--- config.mk ---
export PLATFORM = ihp-sg13g2
export DESIGN_NAME = core_dbg_regs_flat
export DESIGN_NICKNAME = d
export VERILOG_FILES = /design/src/rtl/core_dbg_regs_if.sv /design/src/rtl/core_dbg_regs.sv /design/src/flat_wrapper.sv
export SDC_FILE = /design/constraint.sdc
export NUM_CORES = 1
export LEC_CHECK = 0
export ABC_AREA = 1
export ABC_CLOCK_PERIOD_IN_PS = 1100
export BUFFER_PORTS_ARGS = -buffer_cell sg13g2_buf_2
export CORE_MARGIN = 20
export CORE_UTILIZATION = 50
export CTS_BUF_LIST = sg13g2_buf_8
export DETAILED_ROUTE_END_ITERATION = 12
export GPL_ROUTABILITY_DRIVEN = 0
export PLACE_DENSITY = 0.77
export RECOVER_POWER = 50
export SETUP_SLACK_MARGIN = 0.02
export SYNTH_ARGS = -nofsm -noshare
export SYNTH_HDL_FRONTEND = slang
export SYNTH_SLANG_ARGS = --single-unit
--- constraint.sdc ---
create_clock -name clk -period 1.1 [get_ports clk]
set_clock_uncertainty 0.15 [all_clocks]
set_input_delay 0.11 -clock clk [delete_from_list [all_inputs] [get_ports clk]]
set_output_delay 0.11 -clock clk [all_outputs]
set_load 0.005 [all_outputs]
--- src/rtl/core_dbg_regs_if.sv ---
// Debug bus interface for core_dbg_regs.
// The master issues single-cycle requests: dbg_req with dbg_we, dbg_addr and dbg_wdata.
// The slave answers each read one cycle later on dbg_rvalid/dbg_rdata.
interface core_dbg_regs_if #(
  parameter int unsigned DBG_ADDR_WIDTH = 4,
  parameter int unsigned DBG_DATA_WIDTH = 32
);
  logic                      dbg_req;
  logic                      dbg_we;
  logic [DBG_ADDR_WIDTH-1:0] dbg_addr;
  logic [DBG_DATA_WIDTH-1:0] dbg_wdata;
  logic                      dbg_rvalid;
  logic [DBG_DATA_WIDTH-1:0] dbg_rdata;

  modport master (
    output dbg_req, dbg_we, dbg_addr, dbg_wdata,
    input  dbg_rvalid, dbg_rdata
  );

  modport slave (
    input  dbg_req, dbg_we, dbg_addr, dbg_wdata,
    output dbg_rvalid, dbg_rdata
  );
endinterface

--- src/rtl/core_dbg_regs.sv ---
// Core debug register block.
// Register map (word offsets):
//   0 DBGSC    : status, sticky error bits 3..5 cleared by writing 1
//   1 DRUNCTRL : bit0 halt, bit1 resume, bit2 step (reads 0)
//   2+k        : ITRk, writing the last one launches the ITR sequence
//   2+ITR_NUM+j: DTR word j, word 0 is the most significant
// Ports:
//   clk, rst_n        clock, asynchronous active-low reset
//   dbg               debug bus (slave side)
//   core_halt_req_o   level halt request; core_resume_o/core_step_o one-cycle pulses
//   core_halted_i     core halted status; core_step_done_i step retired pulse
//   itr_valid_o/itr_ready_i/itr_insn_o  instruction stream; itr_done_i last insn retired
//   core_dtr_we_i/core_dtr_wdata_i      core DTR write; dtr_value_o current DTR
module core_dbg_regs #(
  parameter int unsigned ITR_NUM        = 4,
  parameter int unsigned INSN_WIDTH     = 32,
  parameter int unsigned REG_WIDTH      = 64,
  parameter int unsigned DBG_DATA_WIDTH = 32,
  parameter int unsigned DBG_ADDR_WIDTH = 4
) (
  input  logic                  clk,
  input  logic                  rst_n,
  core_dbg_regs_if.slave        dbg,
  output logic                  core_halt_req_o,
  output logic                  core_resume_o,
  output logic                  core_step_o,
  input  logic                  core_halted_i,
  input  logic                  core_step_done_i,
  output logic                  itr_valid_o,
  input  logic                  itr_ready_i,
  output logic [INSN_WIDTH-1:0] itr_insn_o,
  input  logic                  itr_done_i,
  input  logic                  core_dtr_we_i,
  input  logic [REG_WIDTH-1:0]  core_dtr_wdata_i,
  output logic [REG_WIDTH-1:0]  dtr_value_o
);

  localparam int unsigned DTR_WORDS = REG_WIDTH / DBG_DATA_WIDTH;
  localparam int unsigned ItrBase   = 2;
  localparam int unsigned DtrBase   = 2 + ITR_NUM;
  localparam int unsigned IdxW      = (ITR_NUM > 1) ? $clog2(ITR_NUM) : 1;

  typedef enum logic [2:0] {
    StRun, StHaltWait, StHalted, StResumeWait, StStepWait
  } run_state_e;

  run_state_e state_q, state_d;

  logic                  resume_q, resume_d;
  logic                  step_q, step_d;
  logic [INSN_WIDTH-1:0] itr_q [ITR_NUM];
  logic [INSN_WIDTH-1:0] itr_d [ITR_NUM];
  logic                  busy_q, busy_d;
  logic                  issue_q, issue_d;
  logic [IdxW-1:0]       idx_q, idx_d;
  logic [REG_WIDTH-1:0]  dtr_q, dtr_d;
  logic                  full_q, full_d;
  // {err_run, err_dtr, err_itr}
  logic [2:0]            err_q, err_d;
  logic                  rvalid_q, rvalid_d;
  logic [DBG_DATA_WIDTH-1:0] rdata_q, rdata_d;

  logic [31:0] addr_ext;
  logic [DBG_DATA_WIDTH-1:0] wdata;
  logic wr, rd, sel_sc, sel_rc;
  logic [ITR_NUM-1:0]   sel_itr;
  logic [DTR_WORDS-1:0] sel_dtr;
  logic halt_cmd, resume_cmd, step_cmd, multi_cmd;
  logic err_run_set, err_itr_set, err_dtr_set;

  assign addr_ext = 32'(dbg.dbg_addr);
  assign wdata    = dbg.dbg_wdata;
  assign wr       = dbg.dbg_req & dbg.dbg_we;
  assign rd       = dbg.dbg_req & ~dbg.dbg_we;
  assign sel_sc   = (addr_ext == 32'd0);
  assign sel_rc   = (addr_ext == 32'd1);

  always_comb begin
    sel_itr = '0;
    sel_dtr = '0;
    for (int k = 0; k < ITR_NUM; k++) sel_itr[k] = (addr_ext == ItrBase + 32'(k));
    for (int j = 0; j < DTR_WORDS; j++) sel_dtr[j] = (addr_ext == DtrBase + 32'(j));
  end

  // With several DRUNCTRL bits set only halt is honoured.
  assign multi_cmd  = $countones(wdata[2:0]) > 1;
  assign halt_cmd   = wr & sel_rc & wdata[0];
  assign resume_cmd = wr & sel_rc & wdata[1] & ~multi_cmd;
  assign step_cmd   = wr & sel_rc & wdata[2] & ~multi_cmd;

  // Run-control FSM
  always_comb begin
    state_d     = state_q;
    resume_d    = 1'b0;
    step_d      = 1'b0;
    err_run_set = (resume_cmd | step_cmd) & ((state_q != StHalted) | busy_q);
    unique case (state_q)
      StRun:        if (halt_cmd) state_d = StHaltWait;
      StHaltWait:   if (core_halted_i) state_d = StHalted;
      StHalted: begin
        if (!busy_q) begin
          if (resume_cmd) begin
            state_d  = StResumeWait;
            resume_d = 1'b1;
          end else if (step_cmd) begin
            state_d = StStepWait;
            step_d  = 1'b1;
          end
        end
      end
      StResumeWait: if (!core_halted_i) state_d = StRun;
      StStepWait:   if (core_step_done_i) state_d = StHalted;
      default:      state_d = StRun;
    endcase
  end

  // ITR storage and issue
  always_comb begin
    itr_d       = itr_q;
    busy_d      = busy_q;
    issue_d     = issue_q;
    idx_d       = idx_q;
    err_itr_set = 1'b0;
    if (issue_q && itr_ready_i) begin
      if (idx_q == IdxW'(ITR_NUM - 1)) issue_d = 1'b0;
      else                             idx_d   = idx_q + 1'b1;
    end
    if (busy_q && itr_done_i) busy_d = 1'b0;
    for (int k = 0; k < ITR_NUM; k++) begin
      if (wr && sel_itr[k]) begin
        if (busy_q || ((k == ITR_NUM - 1) && (state_q != StHalted))) begin
          err_itr_set = 1'b1;
        end else begin
          itr_d[k] = wdata[INSN_WIDTH-1:0];
          if (k == ITR_NUM - 1) begin
            busy_d  = 1'b1;
            issue_d = 1'b1;
            idx_d   = '0;
          end
        end
      end
    end
  end

  // DTR: a core write always wins over a host write in the same cycle.
  always_comb begin
    dtr_d       = dtr_q;
    full_d      = full_q;
    err_dtr_set = 1'b0;
    for (int j = 0; j < DTR_WORDS; j++) begin
      if (wr && sel_dtr[j]) begin
        if (core_dtr_we_i) err_dtr_set = 1'b1;
        else dtr_d[REG_WIDTH-1-j*DBG_DATA_WIDTH -: DBG_DATA_WIDTH] = wdata;
      end
    end
    if (rd && sel_dtr[DTR_WORDS-1]) full_d = 1'b0;
    if (core_dtr_we_i) begin
      dtr_d  = core_dtr_wdata_i;
      full_d = 1'b1;
    end
  end

  // Sticky errors: a new event in the same cycle beats a clear.
  always_comb begin
    err_d = err_q;
    if (wr && sel_sc) err_d = err_q & ~wdata[5:3];
    err_d = err_d | {err_run_set, err_dtr_set, err_itr_set};
  end

  // Read path
  always_comb begin
    rvalid_d = rd;
    rdata_d  = '0;
    if (rd) begin
      if (sel_sc) rdata_d[5:0] = {err_q, full_q, busy_q, state_q == StHalted};
      for (int k = 0; k < ITR_NUM; k++) begin
        if (sel_itr[k]) rdata_d[INSN_WIDTH-1:0] = itr_q[k];
      end
      for (int j = 0; j < DTR_WORDS; j++) begin
        if (sel_dtr[j]) rdata_d = dtr_q[REG_WIDTH-1-j*DBG_DATA_WIDTH -: DBG_DATA_WIDTH];
      end
    end
  end

  always_ff @(posedge clk or negedge rst_n) begin
    if (!rst_n) begin
      state_q  <= StRun;
      resume_q <= 1'b0;
      step_q   <= 1'b0;
      for (int k = 0; k < ITR_NUM; k++) itr_q[k] <= '0;
      busy_q   <= 1'b0;
      issue_q  <= 1'b0;
      idx_q    <= '0;
      dtr_q    <= '0;
      full_q   <= 1'b0;
      err_q    <= '0;
      rvalid_q <= 1'b0;
      rdata_q  <= '0;
    end else begin
      state_q  <= state_d;
      resume_q <= resume_d;
      step_q   <= step_d;
      itr_q    <= itr_d;
      busy_q   <= busy_d;
      issue_q  <= issue_d;
      idx_q    <= idx_d;
      dtr_q    <= dtr_d;
      full_q   <= full_d;
      err_q    <= err_d;
      rvalid_q <= rvalid_d;
      rdata_q  <= rdata_d;
    end
  end

  assign core_halt_req_o = (state_q == StHaltWait) || (state_q == StHalted);
  assign core_resume_o   = resume_q;
  assign core_step_o     = step_q;
  assign itr_valid_o     = issue_q;
  assign itr_insn_o      = issue_q ? itr_q[idx_q] : '0;
  assign dtr_value_o     = dtr_q;
  assign dbg.dbg_rvalid  = rvalid_q;
  assign dbg.dbg_rdata   = rdata_q;

endmodule

--- src/flat_wrapper.sv ---
// flat-port wrapper written by rule: the top's interface ports become plain ports
module core_dbg_regs_flat 
#(
  parameter int unsigned ITR_NUM        = 4,
  parameter int unsigned INSN_WIDTH     = 32,
  parameter int unsigned REG_WIDTH      = 64,
  parameter int unsigned DBG_DATA_WIDTH = 32,
  parameter int unsigned DBG_ADDR_WIDTH = 4
)
  (clk, rst_n, core_halt_req_o, core_resume_o, core_step_o, core_halted_i, core_step_done_i, itr_valid_o, itr_ready_i, itr_insn_o, itr_done_i, core_dtr_we_i, core_dtr_wdata_i, dtr_value_o, dbg_dbg_req, dbg_dbg_we, dbg_dbg_addr, dbg_dbg_wdata, dbg_dbg_rvalid, dbg_dbg_rdata);
  core_dbg_regs_if #(.DBG_ADDR_WIDTH(DBG_ADDR_WIDTH), .DBG_DATA_WIDTH(DBG_DATA_WIDTH)) dbg_i ();
  input  logic clk;
  input  logic rst_n;
  output logic core_halt_req_o;
  output logic core_resume_o;
  output logic core_step_o;
  input  logic core_halted_i;
  input  logic core_step_done_i;
  output logic itr_valid_o;
  input  logic itr_ready_i;
  output logic [INSN_WIDTH-1:0] itr_insn_o;
  input  logic itr_done_i;
  input  logic core_dtr_we_i;
  input  logic [REG_WIDTH-1:0] core_dtr_wdata_i;
  output logic [REG_WIDTH-1:0] dtr_value_o;
  input wire logic [$bits(dbg_i.dbg_req)-1:0] dbg_dbg_req;
  input wire logic [$bits(dbg_i.dbg_we)-1:0] dbg_dbg_we;
  input wire logic [$bits(dbg_i.dbg_addr)-1:0] dbg_dbg_addr;
  input wire logic [$bits(dbg_i.dbg_wdata)-1:0] dbg_dbg_wdata;
  output wire logic [$bits(dbg_i.dbg_rvalid)-1:0] dbg_dbg_rvalid;
  output wire logic [$bits(dbg_i.dbg_rdata)-1:0] dbg_dbg_rdata;
  assign dbg_i.dbg_req = dbg_dbg_req;
  assign dbg_i.dbg_we = dbg_dbg_we;
  assign dbg_i.dbg_addr = dbg_dbg_addr;
  assign dbg_i.dbg_wdata = dbg_dbg_wdata;
  assign dbg_dbg_rvalid = dbg_i.dbg_rvalid;
  assign dbg_dbg_rdata = dbg_i.dbg_rdata;
  core_dbg_regs #(.ITR_NUM(ITR_NUM), .INSN_WIDTH(INSN_WIDTH), .REG_WIDTH(REG_WIDTH), .DBG_DATA_WIDTH(DBG_DATA_WIDTH), .DBG_ADDR_WIDTH(DBG_ADDR_WIDTH)) u_core (.clk(clk), .rst_n(rst_n), .dbg(dbg_i), .core_halt_req_o(core_halt_req_o), .core_resume_o(core_resume_o), .core_step_o(core_step_o), .core_halted_i(core_halted_i), .core_step_done_i(core_step_done_i), .itr_valid_o(itr_valid_o), .itr_ready_i(itr_ready_i), .itr_insn_o(itr_insn_o), .itr_done_i(itr_done_i), .core_dtr_we_i(core_dtr_we_i), .core_dtr_wdata_i(core_dtr_wdata_i), .dtr_value_o(dtr_value_o));
endmodule
; ---- Word level (Yosys, flattened, before mapping)
; Cells that the tools add are included.
[word_totals]
register_bits = 238
out_inout_bits = 133
word_cells = 137
[classes]
add_sub_neg = 3
n_lt_le_gt_ge = 2
n_eq_ne = 19
mux = 56
bitwise = 19
n_reduce_logical = 22
[ops]
columns = cell, count
row1 = 32-bit 2-to-1 mux, 12
row2 = 32-bit binary-select mux with 2-bit select, 1
row3 = 64-bit 2-to-1 mux, 1
row4 = 32-bit by 1-bit adder with 32-bit output, 1
row5 = "32-bit by 2-bit > comparator with 1-bit output, second input constant", 1
row6 = 32-bit logical NOT, 1
row7 = 1-bit 2-to-1 mux, 28
row8 = 3-bit 2-to-1 mux, 8
row9 = "4-bit by 3-bit == test with 1-bit output, second input constant", 4
row10 = 3-bit case mux with 5 select lines, 1
row11 = 1-bit logical AND, 10
row12 = 1-bit bitwise AND, 9
row13 = "4-bit by 2-bit == test with 1-bit output, second input constant", 2
row14 = 2-bit 2-to-1 mux, 4
row15 = "2-bit inequality test, second input constant", 4
row16 = 2-bit AND reduction, 4
row17 = "3-bit by 2-bit == test with 1-bit output, second input constant", 2
row18 = 6-bit 2-to-1 mux, 1
row19 = 6-bit AND reduction, 1
row20 = 2-bit nonzero test, 3
row21 = "4-bit by 1-bit == test with 1-bit output, second input constant", 1
row22 = 1-bit inverter, 4
row23 = 3-bit bitwise AND, 1
row24 = "3-bit by 1-bit == test with 1-bit output, second input constant", 1
row25 = other kinds (14), 16

; ---- Longest topological paths before layout
; Gate-level depths: netlist (run 1).
[depth]
ltp_word = 10
ltp_mapped = 11

; ---- Worst setup path before layout (run 1)
; Ideal clock, no wire load.
[synth_path]
path_kind = input -> register
startpoint = input dbg_dbg_addr[2]
endpoint = register u_core.dtr_q[59] (netlist: u_core.dtr_value_o[59])
setup_ns = 0.121
arrival_time_ns = 0.848
required_ns = 0.829
slack_ns = -0.019
stages = 11
path_buffers = 3
cell_sequence = inv_2 -> nor2_2 -> inv_2 -> nor2_2 -> buf_8 -> inv_8 -> o21ai_1 -> buf_8 -> buf_16 -> nor2_1 -> a21oi_2
[synth_via]
elab_chain_cells = 3
[synth_rtl]
columns = item, line
row1 = start: declaration, flat_wrapper.sv:28  ; input wire logic [$bits(dbg_i.dbg_addr)-1:0] dbg_dbg_addr;
row2 = 4-bit by 3-bit == test with 1-bit output, core_dbg_regs.sv:82  ; for (int j = 0; j < DTR_WORDS; j++) sel_dtr[j] = (addr_ext == DtrBase + 32'(j));
row3 = 1-bit logical AND, core_dbg_regs.sv:151  ; if (wr && sel_dtr[j]) begin
row4 = 2-bit nonzero test (no source line), --
row5 = end signal: assignment, core_dbg_regs.sv:207  ; dtr_q <= dtr_d;
row6 = end: declaration, core_dbg_regs.sv:56  ; logic [REG_WIDTH-1:0] dtr_q, dtr_d;
; Every way passes these cells.
; A chain may end at the register's enable or synchronous reset.

; ---- Worst setup path in the final report (run 1)
[layout_path]
startpoint = register u_core.idx_q[0]
endpoint = output itr_insn_o[1]
[layout_via]
elab_chain_cells = 5
[layout_rtl]
columns = item, line
row1 = start: declaration, core_dbg_regs.sv:55  ; logic [IdxW-1:0] idx_q, idx_d;
row2 = start signal: assignment, core_dbg_regs.sv:206  ; idx_q <= idx_d;
row3 = 2-bit inverter with 3-bit output (not written as such), core_dbg_regs.sv:219  ; assign itr_insn_o = issue_q ? itr_q[idx_q] : '0;
row4 = 32-bit binary-select mux with 2-bit select, core_dbg_regs.sv:219
row5 = 32-bit 2-to-1 mux (not written as such) (2 in a row), core_dbg_regs.sv:219
row6 = 32-bit 2-to-1 mux, core_dbg_regs.sv:219
row7 = end: declaration, flat_wrapper.sv:21  ; output logic [INSN_WIDTH-1:0] itr_insn_o;
; Every way passes these cells. The select of a mux whose other input is x is not followed.

==> flow_metrics.py, run 1 <==
metrics = {
    "status": {
        "outcome": "finished with violations",
        "violations": "negative setup slack",
    },
    "detailed_routing": {
        "firstDrtPassIters": 5,
        "drt-total-wl_mm": 64.24,
        "drtAntennaViolNets": 0,
        "wl_per_cell_um": 32.66,
        "drt_iter0_drc": 1055,
        "num_vias": 12910,
        "viasPerCell": 6.562,
        "drcViolationCount": 0,
    },
    "die": {
        "coreArea_um2": 42420,
        "io_pins": 242,
        "floorplan.die.width_um": 248.4,
        "die-area_um2": 61680,
        "num_tap_cells": 0,
        "die_h_um": 248.4,
        "start_util_pct": 51.17,
        "placementRows": 54,
    },
    "critical_path": {
        "path_delay_family": "buffers and inverters",
        "r2r_start": "u_core.state_q[1]$_DFFE_PN0P_",
        "worstSetupPathType": "register to output port",
        "cp_slowest_stage_delay_ns": 0.23,
        "crit_top_cell": "buf_8",
        "slowest_stage": "dfrbpq_2",
        "cp-end-kind": "output port",
        "crit_required_ns": 0.84,
        "rrSetupSlack_ns": -0.11,
        "crit_fanout": 6,
        "crit_arrival_ns": 1.16,
        "start_kind": "register",
        "r2r-end": "u_core.itr_q[10]$_DFFE_PN0P_",
        "path_buf_inv": 3,
        "path_cells": "buf_8 -> buf_8 -> o21ai_1 -> a21oi_1 -> a221oi_1 -> nor2_1 -> buf_2",
        "worst_r2r_path_depth": 8,
    },
    "finish": {
        "seqCellArea_um2": 11670,
        "drive_gt1_share_pct": 22.98,
        "layout.nets": 2075,
        "area_delta_synth_final_pct": 38.21,
        "fillCellCount": 1854,
        "antennaDiodeCount": 0,
        "multiInputGateArea_um2": 8265,
        "fin_area_um2": 30000,
    },
    "sta": {
        "fanout_violations": 0,
        "holdWs_ns": 0.01439,
        "finalSetupViolations": 238,
        "finalSetupTns_ns": -21.35,
        "setup_ws_ns": -0.3235,
        "post-route-min-period_ns": 1.424,
        "final_max_slew_viol_count": 0,
        "fmaxAchievable_mhz": 702.5,
        "rsz0062_at_grt": "yes",
        "worstMarginPinSlew_ns": 0.2712,
        "slew_headroom_pct": 89.18,
        "finalCritPeriodShare_pct": 129.4,
        "hold_violations": 0,
    },
    "synthesis": {
        "synth-seq-cells": 238,
        "synth_xor_area_share_pct": 0.06687,
        "synthMuxAreaShare_pct": 0,
        "synth-simple-area-share_pct": 16.79,
        "yosysWarnings": 1,
        "synth_top_flop_cell": "dfrbpq_1",
        "synth_comb_area_leader": "compound AO/OA/AOI/OAI gates",
        "yosysMostFrequentCell": "dfrbpq_1",
        "synth_common_cells": "238 x dfrbpq_1, 222 x o21ai_1, 195 x nand2_1, 134 x nor2_1, 116 x inv_1",
        "synth_top_area_share_pct": 53.72,
        "syn_avg_cell_area_um2": 15.90,
        "seq_area_frac_synth_pct": 53.72,
        "synth_compound_area_share_pct": 20.63,
        "synth_area_leaders": "dfrbpq_1 54%, o21ai_1 9.3%, nand2_1 6.5%",
        "syn_inst": 1365,
        "synthesis.area_um2": 21710,
        "syn_nets": 1474,
        "synth_top_area_cell": "dfrbpq_1",
        "synth_cell_type_count": 30,
    },
    "placement": {
        "numPortBuffers": 241,
        "place_area_um2": 26330,
        "hpwl_mm": 46.70,
        "place_ws_ns": -0.3192,
    },
    "clocking": {
        "clock_latency_ns": 0.29,
        "root_buffer": "buf_8",
        "htree_levels": 3,
        "clk_pin_slew_worst_paths_ns": 0.03,
        "cts_buffer_depth": 3,
        "cts_tree": "done",
        "clock-sinks": 238,
        "cts_buffers": 39,
    },
    "global_routing": {
        "grt.total_usage_pct": 13.12,
        "grt_pass1_wl_mm": 93.01,
        "gr-total-overflow": 0,
        "grt_pass1_vias": 12330,
        "grt_max_degree": 9,
        "antenna_found_initial": 0,
    },
    "pwr": {
        "internal-power_mw": 18.24,
        "p_per_area_nw_per_um2": 776.1,
        "power_leakage_nw": 1052,
        "pwr-share-comb_pct": 19.4,
        "seq_power_share_pct": 59.1,
        "ir_drop_v": 0.03215,
        "sw_frac_of_total_pct": 21.66,
        "switchingPower_mw": 5.044,
        "power.share.clock_pct": 21.5,
    },
    "min_path": {
        "hold_class": "input port to register",
        "min_path_cells": 5,
        "hold_start": "dbg_dbg_wdata[1]",
        "hold_path_end": "u_core.err_q[2]$_DFF_PN0_",
    },
    "job": {
        "cap_violations": 0,
    },
}
-- what timing repair did --
action,4_1_cts,5_1_grt
setup endpoints to repair,125,237
hold buffers,100,0
endpoints found under the hold margin,185,0
setup buffers,11,13
resized for setup,57,88
pin swaps,24,47
cloned,0,0
-- state kept, by name, summed over array words and instances (netlist names) --
name / flops
u_core.busy_q: 1
u_core.core_resume_o: 1
u_core.core_step_o: 1
u_core.dbg.dbg_rdata: 32
u_core.dbg.dbg_rvalid: 1
u_core.dtr_value_o: 64
u_core.err_q: 3
u_core.full_q: 1
u_core.idx_q: 2
u_core.itr_q: 128
u_core.itr_valid_o: 1
u_core.state_q: 3
-- logic make-up after synthesis --
family	Yosys count
DFF	238
buffers and inverters	221
xor gates and xnor gates	1
and+or+nand+nor	461
AOI/OAI and AO/OA	444
-- how the worst max path moves through the flow --
stage | cells past startpoint | start | slack [ns] | endpoint
after floorplan | 11 | dbg_dbg_addr[2] | -0.01 | u_core.dtr_value_o[59]$_DFFE_PN0P_
after global placement | 10 | dbg_dbg_addr[2] | -0.25 | u_core.dbg.dbg_rdata[15]$_DFF_PN0_
after detailed placement | 11 | dbg_dbg_addr[2] | -0.32 | u_core.dbg.dbg_rdata[8]$_DFF_PN0_
after CTS | 7 | u_core.idx_q[1]$_DFF_PN0_ | -0.32 | itr_insn_o[13]
after global routing | 8 | u_core.idx_q[1]$_DFF_PN0_ | -0.42 | itr_insn_o[15]
final | 7 | u_core.idx_q[0]$_DFF_PN0_ | -0.32 | itr_insn_o[1]
-- worst reg2reg max path, delay by kind of cell, from the launching register on --
kind                   cells  stage delay, ns
flip-flops                 1            0.19
AND/OR/NAND/NOR            3            0.30
buffers and inverters      4            0.30
AO/OA/AOI/OAI              1            0.11
-- metrics by stage --
stage	utilization, %	total power [mW]	instances
floorplan	-	15.43	1365
global placement	62.00	17.28	1802
detailed placement	62.05	17.41	1805
CTS	69.52	22.87	1957
global route	70.72	23.98	1967
finish	70.72	23.29	1967
-- layout make-up --
class,count,area share (%)
sequential,238,38.90
timing repair buffer,651,27.65
multi-input combinational,906,27.55
clock buffer,41,3.223
inverter,130,2.661
clock inverter,1,0.02419
-- cell usage in the layout, fill, tap and decap left out, types with 28 or more instances in the layout --
cell type | netlist | final
a22oi_1 | 61 | 61
dlygate4sd3_1 | 0 | 100
buf_1 | 31 | 237
buf_8 | 8 | 115
nor2b_1 | 56 | 56
nand2_1 | 195 | 182
a21oi_2 | 24 | 28
dfrbpq_1 | 238 | 232
buf_2 | 20 | 183
buf_4 | 29 | 34
o21ai_1 | 222 | 222
inv_1 | 116 | 112
a221oi_1 | 38 | 38
nor2_1 | 134 | 122
a21oi_1 | 98 | 94
-- power by group through the flow --
stage / logic, mW / clock network (mW) / registers [mW]
finish: 4.53 / 5.00 / 13.8
floorplan: 1.80 / 0 / 13.6
global route: 4.85 / 5.31 / 13.8
global placement: 3.50 / 0 / 13.8
CTS: 4.18 / 4.97 / 13.7
detailed placement: 3.61 / 0 / 13.8
-- layer usage --
metal	routed length (um)	GRT usage, %
Metal3	27140	19.60
Metal5	87	0
Metal4	5922	1.006
Metal2	31090	33.51
(Power assumes the default switching activity.)
==> run 2: changes to the inputs <==
--- a/config.mk
+++ b/config.mk
@@ -8,12 +8,15 @@
 export ABC_AREA = 1
 export ABC_CLOCK_PERIOD_IN_PS = 1100
 export BUFFER_PORTS_ARGS = -buffer_cell sg13g2_buf_2
+export CELL_PAD_IN_SITES_DETAIL_PLACEMENT = 1
+export CELL_PAD_IN_SITES_GLOBAL_PLACEMENT = 2
 export CORE_MARGIN = 20
-export CORE_UTILIZATION = 50
+export CORE_UTILIZATION = 34
 export CTS_BUF_LIST = sg13g2_buf_8
+export CTS_CLUSTER_SIZE = 5
 export DETAILED_ROUTE_END_ITERATION = 12
 export GPL_ROUTABILITY_DRIVEN = 0
-export PLACE_DENSITY = 0.77
+export PLACE_DENSITY = 0.8
 export RECOVER_POWER = 50
 export SETUP_SLACK_MARGIN = 0.02
 export SYNTH_ARGS = -nofsm -noshare
==> flow_metrics.py, run 2 (synthesized netlist as in run 1, its figures left out) <==
metrics = {
    "finish": {
        "stdcell_count": 1988,
        "fin_util_pct": 49.01,
        "fin_area_um2": 30870,
        "layout.cells.most_common_list": "235 x dfrbpq_1, 222 x o21ai_1, 212 x buf_2, 209 x buf_1, 175 x nand2_1",
        "antennaDiodeCount": 0,
        "area_delta_synth_final_pct": 42.21,
        "layout_commonest_cell": "dfrbpq_1",
        "top_register": "u_core.itr_q",
        "largest_reg_flops": 128,
        "drive_gt1_share_pct": 26.51,
        "layout.nets": 2098,
    },
    "clocking": {
        "cts_tree": "done",
        "cts_buffers": 57,
        "root_buffer": "buf_8",
        "clock_latency_ns": 0.29,
        "clock-sinks": 238,
        "htree_levels": 3,
        "cts_buffer_depth": 3,
        "clk_pin_slew_worst_paths_ns": 0.03,
    },
    "critical_path": {
        "cp-end-kind": "output port",
        "worstSetupPathType": "register to output port",
        "start_kind": "register",
        "crit_arrival_ns": 1.22,
        "crit_fanout": 7,
        "crit_required_ns": 0.84,
    },
    "sta": {
        "fanout_violations": 0,
        "hold_violations": 1,
        "finalSetupTns_ns": -24.00,
        "worstMarginPinSlew_ns": 0.2654,
        "post-route-min-period_ns": 1.485,
        "finalCritPeriodShare_pct": 135.0,
        "fmaxAchievable_mhz": 673.5,
        "final_max_slew_viol_count": 0,
        "slew_headroom_pct": 89.42,
        "rsz0062_at_grt": "yes",
        "finalSetupViolations": 321,
        "setup_ws_ns": -0.3847,
        "holdWs_ns": -0.02639,
    },
    "placement": {
        "place_area_um2": 26630,
        "numPortBuffers": 241,
        "hpwl_mm": 54.61,
        "dp.cells": 1806,
    },
    "detailed_routing": {
        "firstDrtPassIters": 5,
        "drcViolationCount": 0,
        "drt_iter0_drc": 650,
        "wl_per_cell_um": 35.51,
        "drt-total-wl_mm": 70.60,
        "viasPerCell": 6.162,
        "drtAntennaViolNets": 0,
        "num_vias": 12250,
    },
    "die": {
        "die_h_um": 292.7,
        "num_tap_cells": 0,
        "io_pins": 242,
        "coreArea_um2": 62990,
        "floorplan.die.width_um": 292.7,
        "placementRows": 66,
        "start_util_pct": 34.46,
        "die-area_um2": 85660,
    },
    "global_routing": {
        "grt_pass1_vias": 12650,
        "gr-total-overflow": 0,
        "grt_max_degree": 9,
        "antenna_found_initial": 0,
        "grt_pass1_wl_mm": 100.8,
        "grt.total_usage_pct": 10.45,
    },
    "status": {
        "outcome": "finished with violations",
        "violations": "negative hold slack, negative setup slack",
    },
    "min_path": {
        "hold_class": "input port to register",
    },
    "pwr": {
        "power.total_mw": 24.83,
        "p_per_area_nw_per_um2": 804.5,
        "power_leakage_nw": 2076,
        "ir_drop_v": 0.01540,
    },
    "job": {
        "cap_violations": 0,
    },
}
## run 2: cell count changes in the layout (fill, tap and decap cells not counted), moves of 2 or more
cell,before,now
buf_1,237,209
buf_16,23,32
buf_2,183,212
buf_4,34,30
buf_8,115,132
dfrbpq_1,232,235
dfrbpq_2,6,3
dlygate4sd3_1,100,98
nand2_1,182,175
nand2_2,19,26
nor2_1,122,100
nor2_2,21,43
## run 2: final timing paths
| check | startpoint | to | slack, ns | depth (start not counted) |
|---|---|---|---|---|
| min reg2reg | u_core.itr_q[73]$_DFFE_PN0P_ | u_core.itr_q[73]$_DFFE_PN0P_ | 0.14 | 2 |
| min | dbg_dbg_wdata[2] | u_core.err_q[2]$_DFF_PN0_ | -0.03 | 5 |
| max | u_core.idx_q[0]$_DFF_PN0_ | itr_insn_o[2] | -0.38 | 7 |
| max in group asynchronous | rst_n | u_core.dbg.dbg_rdata[31]$_DFF_PN0_ | -0.12 | 5 |
| max reg2reg | u_core.state_q[1]$_DFFE_PN0P_ | u_core.itr_q[13]$_DFFE_PN0P_ | -0.08 | 9 |
| min in group asynchronous | rst_n | u_core.dbg.dbg_rdata[17]$_DFF_PN0_ | 0.51 | 3 |
## run 2: what timing repair did
| action | CTS | global route |
|---|---|---|
| hold buffers | 99 | 2 |
| setup endpoints to repair | 157 | 174 |
| pin swaps | 30 | 49 |
| endpoints found under the hold margin | 180 | 9 |
| setup buffers | 16 | 17 |
| gates resized for setup | 76 | 94 |
## run 2: routing by layer
layer | global-route usage, % | wire (um) | up-vias
Metal1 | - | - | 6070
Metal2 | 26.48 | 37930 | 5913
Metal3 | 16.27 | 30290 | 268
Metal4 | 0.1158 | 2374 | 0
Metal5 | 0 | 0 | -
## run 2: final cells by class
| type | count | area (um^2) |
|---|---|---|
| inverters | 130 | 792.9 |
| clock buffers | 57 | 1344 |
| multi-input cells | 906 | 8364 |
| repair buffers | 656 | 8696 |
| clock inverters | 1 | 7.258 |
| fillers | 4251 | 32120 |
| flip-flops and latches | 238 | 11660 |
## run 2: power by group
part | total, mW | internal [mW] | switching (mW)
clock network | 6.34 | 3.80 | 2.54
logic | 4.69 | 2.45 | 2.24
registers | 13.8 | 13.2 | 0.625
## run 2: critical path: stages, from the launching register on
cell,delay [ns]
dfrbpq_2,0.24
nor2_2,0.07
buf_2,0.09
buf_8,0.09
buf_16,0.08
a221oi_1,0.17
nor2_2,0.10
buf_2,0.09
## run 2: per-stage QoR
| step | setup WS [ns] | hold slack (ns) |
|---|---|---|
| after global placement | -0.3593 | 0.09790 |
| after floorplan | -0.01342 | 0.02116 |
| final | -0.3847 | -0.02639 |
| after global routing | -0.4899 | -0.03996 |
| after detailed placement | -0.3727 | 0.1067 |
| after CTS | -0.3814 | -0.05548 |
==> run 3: changes to the inputs <==
--- a/config.mk
+++ b/config.mk
@@ -9,15 +9,15 @@
 export ABC_CLOCK_PERIOD_IN_PS = 1100
 export BUFFER_PORTS_ARGS = -buffer_cell sg13g2_buf_2
 export CELL_PAD_IN_SITES_DETAIL_PLACEMENT = 1
-export CELL_PAD_IN_SITES_GLOBAL_PLACEMENT = 2
+export CELL_PAD_IN_SITES_GLOBAL_PLACEMENT = 1
 export CORE_MARGIN = 20
-export CORE_UTILIZATION = 34
+export CORE_UTILIZATION = 41
 export CTS_BUF_LIST = sg13g2_buf_8
-export CTS_CLUSTER_SIZE = 5
 export DETAILED_ROUTE_END_ITERATION = 12
 export GPL_ROUTABILITY_DRIVEN = 0
 export PLACE_DENSITY = 0.8
 export RECOVER_POWER = 50
+export REMOVE_ABC_BUFFERS = 1
 export SETUP_SLACK_MARGIN = 0.02
 export SYNTH_ARGS = -nofsm -noshare
 export SYNTH_HDL_FRONTEND = slang
==> flow_metrics.py, run 3 (synthesized netlist as in run 1, its figures left out) <==
metrics = {
    "status": {
        "outcome": "finished with violations",
        "violations": "negative setup slack",
    },
    "die": {
        "num_tap_cells": 0,
        "placementRows": 60,
        "coreArea_um2": 52150,
        "floorplan.die.width_um": 270.1,
        "die_h_um": 270.1,
        "die-area_um2": 72950,
        "start_util_pct": 41.63,
        "io_pins": 242,
    },
    "critical_path": {
        "crit_fanout": 4,
        "crit_required_ns": 0.84,
        "worst_r2r_path_depth": 8,
        "cp-end-kind": "output port",
        "worstSetupPathType": "register to output port",
        "crit_arrival_ns": 1.37,
        "start_kind": "register",
    },
    "finish": {
        "antennaDiodeCount": 0,
        "stdcell_count": 1981,
        "layout.cells.most_common_list": "267 x buf_2, 235 x dfrbpq_1, 222 x o21ai_1, 173 x nand2_1, 161 x buf_1",
        "drive_gt1_share_pct": 27.86,
        "layout.nets": 2088,
        "layout_commonest_cell": "buf_2",
        "largest_reg_flops": 128,
        "fillCellCount": 3427,
        "top_register": "u_core.itr_q",
        "area_delta_synth_final_pct": 39.84,
    },
    "sta": {
        "finalSetupViolations": 87,
        "rsz0062_at_grt": "yes",
        "finalCritPeriodShare_pct": 148.6,
        "hold_violations": 0,
        "final_max_slew_viol_count": 0,
        "holdWs_ns": 0.04808,
        "fmaxAchievable_mhz": 611.7,
        "slew_headroom_pct": 87.16,
        "fanout_violations": 0,
        "post-route-min-period_ns": 1.635,
        "setup_ws_ns": -0.5349,
        "worstMarginPinSlew_ns": 0.3221,
    },
    "placement": {
        "numPortBuffers": 241,
        "place_ws_ns": -0.3290,
        "dp.cells": 1803,
        "hpwl_mm": 52.69,
    },
    "detailed_routing": {
        "drtAntennaViolNets": 0,
        "viasPerCell": 6.651,
        "num_vias": 13180,
        "drt-total-wl_mm": 75.11,
        "wl_per_cell_um": 37.92,
        "firstDrtPassIters": 5,
        "metal3WireLength_mm": 31.43,
        "drt_iter0_drc": 1018,
        "metal4_length_mm": 4.679,
        "drcViolationCount": 0,
        "wl_metal2_mm": 38.92,
    },
    "clocking": {
        "clock_latency_ns": 0.29,
        "cts_buffers": 39,
        "root_buffer": "buf_8",
        "htree_levels": 3,
        "clock-sinks": 238,
        "cts_tree": "done",
        "cts_buffer_depth": 3,
        "clk_pin_slew_worst_paths_ns": 0.04,
    },
    "min_path": {
        "hold_class": "input port to register",
        "min_path_cells": 4,
    },
    "global_routing": {
        "gr-total-overflow": 0,
        "grt_max_degree": 9,
        "grt_pass1_wl_mm": 104.6,
        "grt.total_usage_pct": 12.61,
        "antenna_found_initial": 0,
        "grt_pass1_vias": 12930,
    },
    "pwr": {
        "power_leakage_nw": 1403,
        "power.total_mw": 23.93,
        "ir_drop_v": 0.01965,
        "p_per_area_nw_per_um2": 788.5,
    },
    "job": {
        "cap_violations": 0,
    },
}
[run 3: cell type report]
type                            count  area [um^2]  area share [%]
Clock buffer                       41        967.1           3.186
Multi-Input combinational cell    906         8339           27.47
Timing Repair Buffer              664         8588           28.29
Clock inverter                      2        10.89         0.03586
Inverter                          130        787.5           2.594
Sequential cell                   238        11660           38.43
[run 3: metal layers]
| layer | up-vias | track usage, % | share of wire, % |
|---|---|---|---|
| Metal4 | 12 | 0.7240 | 6.2 |
| Metal2 | 6512 | 32.37 | 52 |
| Metal5 | - | 0 | 0.12 |
| Metal1 | 6040 | - | - |
| Metal3 | 611 | 18.87 | 42 |
[run 3: critical path, cell delays in order (launching register included)]
cell and delay [ns]:
dfrbpq_1 0.18, buf_8 0.09, buf_16 0.08, buf_16 0.07
buf_16 0.07, buf_16 0.07, o21ai_1 0.12, a21oi_1 0.08
a221oi_1 0.14, nor2_1 0.10, buf_2 0.10
[run 3: timing repair]
item	CTS	global route
cloned	0	0
endpoints found under the setup margin	144	203
hold endpoints to repair	187	0
pin swaps	30	49
setup buffers	21	20
hold buffers	103	0
gates resized for setup	58	100
[run 3: power breakdown]
group          switching (mW)  internal (mW)
clock network            2.37           2.76
registers               0.607           13.2
logic                    2.49           2.55
[run 3: path summary, 6_finish.rpt]
kind / start / to / slack (ns)
setup / recovery: u_core.idx_q[0]$_DFF_PN0_ / itr_insn_o[13] / -0.53
hold / removal: dbg_dbg_wdata[2] / u_core.core_step_o$_DFF_PN0_ / 0.05
setup reg to reg: u_core.state_q[1]$_DFFE_PN0P_ / u_core.itr_q[13]$_DFFE_PN0P_ / -0.16
hold reg to reg: u_core.itr_q[93]$_DFFE_PN0P_ / u_core.itr_q[93]$_DFFE_PN0P_ / 0.14
max in group asynchronous: rst_n / u_core.dtr_value_o[29]$_DFFE_PN0P_ / 0.04
min in group asynchronous: rst_n / u_core.itr_q[69]$_DFFE_PN0P_ / 0.22
[run 3: through the flow]
step | instance area (um^2) | utilization (%) | setup TNS [ns]
floorplan | 20560 | - | -229.82
global placement | 26500 | 50.83 | -41.41
detailed placement | 26530 | 50.87 | -55.32
CTS | 29860 | 57.26 | -15.69
global route | 30360 | 58.21 | -24.57
finish | 30360 | 58.21 | -18.01
